$ cat src/rtl/mem_port_arbiter_if.sv
// Bus bundle between the fetch/data requesters, the arbiter and the memory port.
// The arbiter uses the slave modport; the environment (requesters plus memory) uses master.
interface mem_port_arbiter_if #(
   parameter int unsigned WORD = 32
);
   logic            if_req;
   logic [WORD-1:0] if_addr;
   logic            if_ack;
   logic            if_err;
   logic [WORD-1:0] if_rdata;

   logic            d_req;
   logic            d_we;
   logic [WORD-1:0] d_addr;
   logic [WORD-1:0] d_wdata;
   logic            d_ack;
   logic            d_err;
   logic [WORD-1:0] d_rdata;

   logic            mem_req;
   logic            mem_we;
   logic [WORD-1:0] mem_addr;
   logic [WORD-1:0] mem_wdata;
   logic            mem_ack;
   logic [WORD-1:0] mem_rdata;

   modport slave (
      input  if_req, if_addr, d_req, d_we, d_addr, d_wdata, mem_ack, mem_rdata,
      output if_ack, if_err, if_rdata, d_ack, d_err, d_rdata,
      output mem_req, mem_we, mem_addr, mem_wdata
   );

   modport master (
      output if_req, if_addr, d_req, d_we, d_addr, d_wdata, mem_ack, mem_rdata,
      input  if_ack, if_err, if_rdata, d_ack, d_err, d_rdata,
      input  mem_req, mem_we, mem_addr, mem_wdata
   );
endinterface

$ cat src/rtl/mem_port_arbiter.sv
// Shares one variable-latency memory port between instruction fetch and data accesses.
// Data has priority, a streak counter bounds fetch starvation, and a timeout aborts hung accesses.
module mem_port_arbiter #(
   parameter int unsigned WORD       = 32,
   parameter int unsigned MAX_STREAK = 4,
   parameter int unsigned TIMEOUT    = 16
) (
   input logic               clk,
   input logic               reset_n,
   mem_port_arbiter_if.slave bus
);
   localparam int unsigned SW = $clog2(MAX_STREAK + 1);
   localparam int unsigned TW = $clog2(TIMEOUT);

   typedef enum logic [1:0] {StIdle, StBusyI, StBusyD} state_e;

   state_e          state_q, state_d;
   logic            mem_req_q, mem_req_d;
   logic            mem_we_q, mem_we_d;
   logic [WORD-1:0] mem_addr_q, mem_addr_d;
   logic [WORD-1:0] mem_wdata_q, mem_wdata_d;
   logic [SW-1:0]   streak_q, streak_d;
   logic [TW-1:0]   tcnt_q, tcnt_d;

   logic busy, timeout, done, fetch_win, data_win;

   always_comb begin
      busy      = (state_q != StIdle);
      // Timeout fires in the TIMEOUT-th busy cycle only if memory has not answered.
      timeout   = busy && !bus.mem_ack && (tcnt_q == TW'(TIMEOUT - 1));
      done      = busy && (bus.mem_ack || timeout);
      fetch_win = bus.if_req && (!bus.d_req || (streak_q == SW'(MAX_STREAK)));
      data_win  = bus.d_req && !fetch_win;
   end

   assign bus.if_ack   = (state_q == StBusyI) && done;
   assign bus.if_err   = (state_q == StBusyI) && timeout;
   assign bus.if_rdata = ((state_q == StBusyI) && bus.mem_ack) ? bus.mem_rdata : '0;
   assign bus.d_ack    = (state_q == StBusyD) && done;
   assign bus.d_err    = (state_q == StBusyD) && timeout;
   assign bus.d_rdata  = ((state_q == StBusyD) && bus.mem_ack) ? bus.mem_rdata : '0;

   assign bus.mem_req   = mem_req_q;
   assign bus.mem_we    = mem_we_q;
   assign bus.mem_addr  = mem_addr_q;
   assign bus.mem_wdata = mem_wdata_q;

   always_comb begin
      state_d     = state_q;
      mem_req_d   = mem_req_q;
      mem_we_d    = mem_we_q;
      mem_addr_d  = mem_addr_q;
      mem_wdata_d = mem_wdata_q;
      streak_d    = streak_q;
      tcnt_d      = tcnt_q;

      unique case (state_q)
         StIdle: begin
            if (fetch_win) begin
               state_d     = StBusyI;
               mem_req_d   = 1'b1;
               mem_we_d    = 1'b0;
               mem_addr_d  = bus.if_addr;
               mem_wdata_d = '0;
               tcnt_d      = '0;
               streak_d    = '0;
            end else if (data_win) begin
               state_d     = StBusyD;
               mem_req_d   = 1'b1;
               mem_we_d    = bus.d_we;
               mem_addr_d  = bus.d_addr;
               mem_wdata_d = bus.d_wdata;
               tcnt_d      = '0;
               // Count only grants that actually made fetch wait.
               if (!bus.if_req) begin
                  streak_d = '0;
               end else if (streak_q != SW'(MAX_STREAK)) begin
                  streak_d = streak_q + SW'(1);
               end
            end
         end
         StBusyI, StBusyD: begin
            if (done) begin
               state_d   = StIdle;
               mem_req_d = 1'b0;
            end else begin
               tcnt_d = tcnt_q + TW'(1);
            end
         end
         default: begin
            state_d   = StIdle;
            mem_req_d = 1'b0;
         end
      endcase
   end

   always_ff @(posedge clk or negedge reset_n) begin
      if (!reset_n) begin
         state_q     <= StIdle;
         mem_req_q   <= 1'b0;
         mem_we_q    <= 1'b0;
         mem_addr_q  <= '0;
         mem_wdata_q <= '0;
         streak_q    <= '0;
         tcnt_q      <= '0;
      end else begin
         state_q     <= state_d;
         mem_req_q   <= mem_req_d;
         mem_we_q    <= mem_we_d;
         mem_addr_q  <= mem_addr_d;
         mem_wdata_q <= mem_wdata_d;
         streak_q    <= streak_d;
         tcnt_q      <= tcnt_d;
      end
   end
endmodule

$ cat src/flat_wrapper.sv
// flat-port wrapper written by rule: the top's interface ports become plain ports
module mem_port_arbiter_flat 
#(
   parameter int unsigned WORD       = 32,
   parameter int unsigned MAX_STREAK = 4,
   parameter int unsigned TIMEOUT    = 16
)
  (clk, reset_n, bus_if_req, bus_if_addr, bus_d_req, bus_d_we, bus_d_addr, bus_d_wdata, bus_mem_ack, bus_mem_rdata, bus_if_ack, bus_if_err, bus_if_rdata, bus_d_ack, bus_d_err, bus_d_rdata, bus_mem_req, bus_mem_we, bus_mem_addr, bus_mem_wdata);
  mem_port_arbiter_if #(.WORD(WORD)) bus_i ();
  input logic clk;
  input logic reset_n;
  input wire logic [$bits(bus_i.if_req)-1:0] bus_if_req;
  input wire logic [$bits(bus_i.if_addr)-1:0] bus_if_addr;
  input wire logic [$bits(bus_i.d_req)-1:0] bus_d_req;
  input wire logic [$bits(bus_i.d_we)-1:0] bus_d_we;
  input wire logic [$bits(bus_i.d_addr)-1:0] bus_d_addr;
  input wire logic [$bits(bus_i.d_wdata)-1:0] bus_d_wdata;
  input wire logic [$bits(bus_i.mem_ack)-1:0] bus_mem_ack;
  input wire logic [$bits(bus_i.mem_rdata)-1:0] bus_mem_rdata;
  output wire logic [$bits(bus_i.if_ack)-1:0] bus_if_ack;
  output wire logic [$bits(bus_i.if_err)-1:0] bus_if_err;
  output wire logic [$bits(bus_i.if_rdata)-1:0] bus_if_rdata;
  output wire logic [$bits(bus_i.d_ack)-1:0] bus_d_ack;
  output wire logic [$bits(bus_i.d_err)-1:0] bus_d_err;
  output wire logic [$bits(bus_i.d_rdata)-1:0] bus_d_rdata;
  output wire logic [$bits(bus_i.mem_req)-1:0] bus_mem_req;
  output wire logic [$bits(bus_i.mem_we)-1:0] bus_mem_we;
  output wire logic [$bits(bus_i.mem_addr)-1:0] bus_mem_addr;
  output wire logic [$bits(bus_i.mem_wdata)-1:0] bus_mem_wdata;
  assign bus_i.if_req = bus_if_req;
  assign bus_i.if_addr = bus_if_addr;
  assign bus_i.d_req = bus_d_req;
  assign bus_i.d_we = bus_d_we;
  assign bus_i.d_addr = bus_d_addr;
  assign bus_i.d_wdata = bus_d_wdata;
  assign bus_i.mem_ack = bus_mem_ack;
  assign bus_i.mem_rdata = bus_mem_rdata;
  assign bus_if_ack = bus_i.if_ack;
  assign bus_if_err = bus_i.if_err;
  assign bus_if_rdata = bus_i.if_rdata;
  assign bus_d_ack = bus_i.d_ack;
  assign bus_d_err = bus_i.d_err;
  assign bus_d_rdata = bus_i.d_rdata;
  assign bus_mem_req = bus_i.mem_req;
  assign bus_mem_we = bus_i.mem_we;
  assign bus_mem_addr = bus_i.mem_addr;
  assign bus_mem_wdata = bus_i.mem_wdata;
  mem_port_arbiter #(.WORD(WORD), .MAX_STREAK(MAX_STREAK), .TIMEOUT(TIMEOUT)) u_core (.clk(clk), .reset_n(reset_n), .bus(bus_i));
endmodule
$ cat config.mk
export PLATFORM = ihp-sg13g2
export DESIGN_NAME = mem_port_arbiter_flat
export DESIGN_NICKNAME = d
export VERILOG_FILES = /design/src/rtl/mem_port_arbiter_if.sv /design/src/rtl/mem_port_arbiter.sv /design/src/flat_wrapper.sv
export SDC_FILE = /design/constraint.sdc
export NUM_CORES = 1
export LEC_CHECK = 0
export ABC_CLOCK_PERIOD_IN_PS = 900
export BUFFER_PORTS_ARGS = -buffer_cell sg13g2_buf_2
export CAP_MARGIN = 10
export CORE_MARGIN = 25
export CORE_UTILIZATION = 41
export CTS_CLUSTER_SIZE = 8
export DETAILED_ROUTE_END_ITERATION = 10
export MAX_ROUTING_LAYER = Metal4
export PLACE_DENSITY_LB_ADDON = 0.05
export SKIP_CTS_REPAIR_TIMING = 1
export SYNTH_ARGS = -nofsm -noshare
export SYNTH_HDL_FRONTEND = slang
export SYNTH_SLANG_ARGS = --single-unit
$ cat constraint.sdc
create_clock -name clk -period 0.9 [get_ports clk]
set_input_delay 0.18 -clock clk [delete_from_list [all_inputs] [get_ports clk]]
set_output_delay 0.18 -clock clk [all_outputs]
set_load 0.01 [all_outputs]
# Word-level counts from Yosys, hierarchy flattened
# Index checks and enable logic that the tools add are counted.
totals:
  register_bits: 75
  latchBits: 0
  ram_bits: 0
  mem_bits_ro: 0
  inputBits: 134
  output_inout_bits: 134
  wordCells: 67
  n_memories: 0
op_classes:
  add_sub_neg: 2
  mul: 0
  div_mod_pow: 0
  magnitude_cmp: 0
  eq_ne: 9
  shift: 0
  muxes: 24
  bitwise_logic: 0
  n_reduce_logical: 25
ops:
  columns: ["cell", "n"]
  rows:
  - ["$mux W32", 6]
  - ["$mux W3", 4]
  - ["$mux W4", 3]
  - ["$logic_and A1 B1 Y1", 11]
  - ["$pmux W4 S2", 1]
  - ["$mux W2", 3]
  - ["$ne A3 B1 Y1 const B", 2]
  - ["$reduce_and A3 Y1", 2]
  - ["$reduce_bool A2 Y1", 3]
  - ["$mux W1", 5]
  - ["$add A4 B1 Y4 const B", 1]
  - ["$eq A4 B4 Y1 const B", 1]
  - ["$pmux W2 S2", 1]
  - ["$reduce_and A2 Y1", 2]
  - ["$add A3 B1 Y3 const B", 1]
  - ["$eq A3 B3 Y1 const B", 1]
  - ["$logic_not A1 Y1", 3]
  - ["$ne A3 B3 Y1 const B", 1]
  - ["$eq A2 B1 Y1 const B", 1]
  - ["$eq A2 B2 Y1 const B", 1]
  - ["$logic_not A2 Y1", 1]
  - ["$logic_or A1 B1 Y1", 2]
  - ["$ne A2 B1 Y1 const B", 1]
  - ["$ne A2 B2 Y1 const B", 1]
  - ["2 further kinds", 2]

# Logic depth before layout (Yosys ltp)
depth:
  word_depth: 8
  ltp_mapped: 7
  depth_no_buf: 4

# Worst setup path before layout
# Ideal clock, no wire load.
synth_path:
  path_kind: "register -> register"
  from: "register u_core.state_q[1]"
  to: "register u_core.mem_wdata_q[27], in the netlist u_core.bus.mem_wdata[27]"
  setup_ns: 0.126
  arrival_time_ns: 0.746
  required_time_ns: 0.774
  slack_ns: 0.028
  path_stages_with_launch: 8
  path_buffers: 3
  synth_period_minus_slack_ns: 0.872
  path_cell_list: "dfrbpq_1 or2_1 buf_4 nor2_2 buf_8 buf_8 nand3_1 o21ai_1"
synth_between:
  elab_chain_len: 2
synth_lines:
  columns: ["element", "line_no", "text"]
  rows:
  - ["from (decl)", "mem_port_arbiter.sv:17", "state_e state_q, state_d;"]
  - ["from (signal assigned)", "mem_port_arbiter.sv:99", "state_q <= StIdle;"]
  - ["from (signal assigned)", "mem_port_arbiter.sv:107", "state_q <= state_d;"]
  - ["$logic_not A2 Y1", "mem_port_arbiter.sv:57", "unique case (state_q)"]
  - ["$reduce_and A2 Y1 (no line)", null, null]
  - ["to (signal assigned)", "mem_port_arbiter.sv:111", "mem_wdata_q <= mem_wdata_d;"]
  - ["to (decl)", "mem_port_arbiter.sv:21", "logic [WORD-1:0] mem_wdata_q, mem_wdata_d;"]
# No other way between the ends.
# A chain may end at the register's enable or synchronous reset.

# Worst setup path in the final report
layout_path:
  from: "register u_core.state_q[1]"
  to: "output bus_if_rdata[5]"
layout_between:
  elab_chain_len: 3
layout_lines:
  columns: ["element", "line_no", "text"]
  rows:
  - ["$eq A2 B1 Y1", "mem_port_arbiter.sv:38", "assign bus.if_rdata = ((state_q == StBusyI) && bus.mem_ack) ? bus.mem_rdata : '0;"]
  - ["$logic_and A1 B1 Y1", "mem_port_arbiter.sv:38", null]
  - ["$mux W32", "mem_port_arbiter.sv:38", null]
  - ["to (decl)", "flat_wrapper.sv:22", "output wire logic [$bits(bus_i.if_rdata)-1:0] bus_if_rdata;"]
# No other way between the ends.

==> metrics.yaml <==
status:
  outcome: "finished with violations"
  failed_checks: "fanout limit, setup timing"
route:
  wl_per_cell_um: 28.1
  viasPerCell: 5.22
  antenna_left: 0
  drc: 0
  wl_metal3_um: 10100
  vias: 4491
  postRouteWirelength_um: 24200
  dr_wl_metal4_um: 185
  dr.pass1.iters: 5
  metal2Wirelength_um: 13900
  drt_iter0_drc: 183
place:
  dp_cells: 801
  io_buffer_count: 267
  gp_congestion: 0.790
  place_ws_ns: -0.305
  dp_hpwl_um: 19700
  postPlaceCellArea_mm2: 0.0104
synthesis:
  yosys.area.top_type_share_pct: 50.0
  ys.flop_type: "dfrbpq_1"
  postSynthAreaPerCell_um2: 15.9
  ys_ff_latch: 75
  syn-cell-area_mm2: 0.00735
  synth.distinct_cells: 27
  syn_inst: 463
  synth_fp_nets: 597
  yosysTopAreaCell: "dfrbpq_1"
  seq_area_frac_synth_pct: 50.0
  synthTopCellsByArea: "dfrbpq_1, and2_1, o21ai_1"
  yosys_warnings: 1
clock_network:
  clkSlewWorstSetupHoldPaths_ns: 0.03
  h-tree-depth: 4
  root_buffer: "buf_4"
  cts_tree: "done"
  clock_latency_ns: 0.33
  numClockSinks: 75
  numCtsBuffers: 17
  clk_path_buf_depth: 2
floorplan:
  dieArea_mm2: 0.0338
  fp-row-count: 35
  dieHeight_um: 184
  io_pins: 268
  core-area_mm2: 0.0176
  start_util_pct: 41.8
  die-width_um: 184
  n_tap_cell: 0
timing:
  max_freq_mhz: 766
  tightest_slew_ns: 0.185
  drv_fanout: 1
  hold_viol_final: 0
  slew_viol_final: 0
  fin_ws_ns: -0.405
  fin_skew_ns: 0.00603
  period_needed_ns: 1.30
  slew_headroom_pct: 92.6
  min_period_over_period_pct: 145
  whs_ns: 0.0193
  setup-violations-final: 138
  setup_tns_ns: -33.09
  rsz0062_at_grt: "true"
critical_path:
  cp_max_fo: 6
  cp_data_arrival_time_ns: 1.12
  critPathKind: "register to output port"
  cp.required_ns: 0.72
  worst_setup_path_end_kind: "output port"
  crit_path_start_kind: "register"
global_route:
  antenna_found_initial: 0
  grt_pass1_vias: 4410
  grt_pass1_wl_um: 32800
  grt_max_degree: 17
  gr-total-overflow: 0
  grt_usage_pct: 12.2
worst_hold_path:
  hold_class: "input port to register"
power_and_ir_drop:
  p_leak_nw: 459
  total_power_mw: 16.6
  vdd_drop_max_v: 0.0213
  powerDensity_mw_per_mm2: 1330
cells_and_area:
  mostFrequentLayoutCells: "buf_2, inv_1, dfrbpq_1"
  antenna_cells: 0
  final_cell_count_no_fill: 861
  final_area_mm2: 0.0125
  drive_above_1_share_pct: 49.6
  final_common_cell: "buf_2"
  syn_to_final_growth_pct: 69.7
  layout.nets: 992
  fill_cells: 805
  fin_util_pct: 70.9
run:
  cap_violations: 0
Yosys cell counts, types with 6 or more instances:
master / count
nand3_1: 33
dfrbpq_1: 75
inv_1: 68
a21oi_2: 12
o21ai_1: 41
and2_1: 66
nand2_1: 40
nand2b_1: 6
buf_8: 9
buf_2: 14
a21oi_1: 28
a22oi_1: 32
state kept, by name, summed over array words and instances (netlist names):
register	cells
u_core.bus.mem_addr	32
u_core.bus.mem_wdata	32
u_core.tcnt_q	4
u_core.streak_q	3
u_core.state_q	2
u_core.bus.mem_req	1
u_core.bus.mem_we	1
per-layer routing:
layer / share of wire [%] / GRT usage (%)
Metal2: 57 / 22.5
Metal3: 42 / 13.7
Metal4: 0.77 / 0
Metal5: 0 / -
logic make-up (layout without fill, tap and decap cells):
group,after synthesis,count (layout),share of synthesized area (%)
and+or+nand+nor,168,168,20.0
AOI/OAI and AO/OA,115,115,16.0
buffers and inverters,102,500,13.3
DFF,75,75,50.0
muxes,2,2,0.494
xor gates and xnor gates,1,1,0.198
power by group:
group	switching, mW	internal (mW)
clock network	0.918	1.35
logic	3.15	4.21
registers	0.466	6.53
worst max-delay path, cell delays in order, from the launching register on:
cell,delay [ns]
dfrbpq_2,0.19
nand2b_1,0.11
nor2_2,0.13
buf_8,0.12
buf_8,0.07
and2_1,0.08
buf_2,0.09
area by class of cell:
class,count,area [um^2],share of cell area [%]
repair buffers,410,5130,41.1
flip-flops and latches,75,3680,29.5
clock inverters,5,27.2,0.218
inverters,68,370,2.97
clock buffers,17,392,3.14
multi-input cells,286,2870,23.1
final timing paths:
| path | startpoint | to | slack, ns | cells after the start |
|---|---|---|---|---|
| setup / recovery | u_core.state_q[1]$_DFFE_PN0P_ | bus_if_rdata[5] | -0.40 | 6 |
| hold / removal | bus_d_addr[18] | u_core.bus.mem_addr[18]$_DFFE_PN0P_ | 0.02 | 3 |
| setup reg to reg | u_core.state_q[1]$_DFFE_PN0P_ | u_core.bus.mem_wdata[9]$_DFFE_PN0P_ | -0.21 | 9 |
| hold reg to reg | u_core.tcnt_q[3]$_DFFE_PN0P_ | u_core.tcnt_q[3]$_DFFE_PN0P_ | 0.29 | 2 |
| max in group asynchronous | reset_n | u_core.streak_q[0]$_DFFE_PN0P_ | 0.49 | 3 |
| min in group asynchronous | reset_n | u_core.bus.mem_addr[17]$_DFFE_PN0P_ | 0.11 | 1 |
No activity file was read; power rests on OpenSTA's default activity.
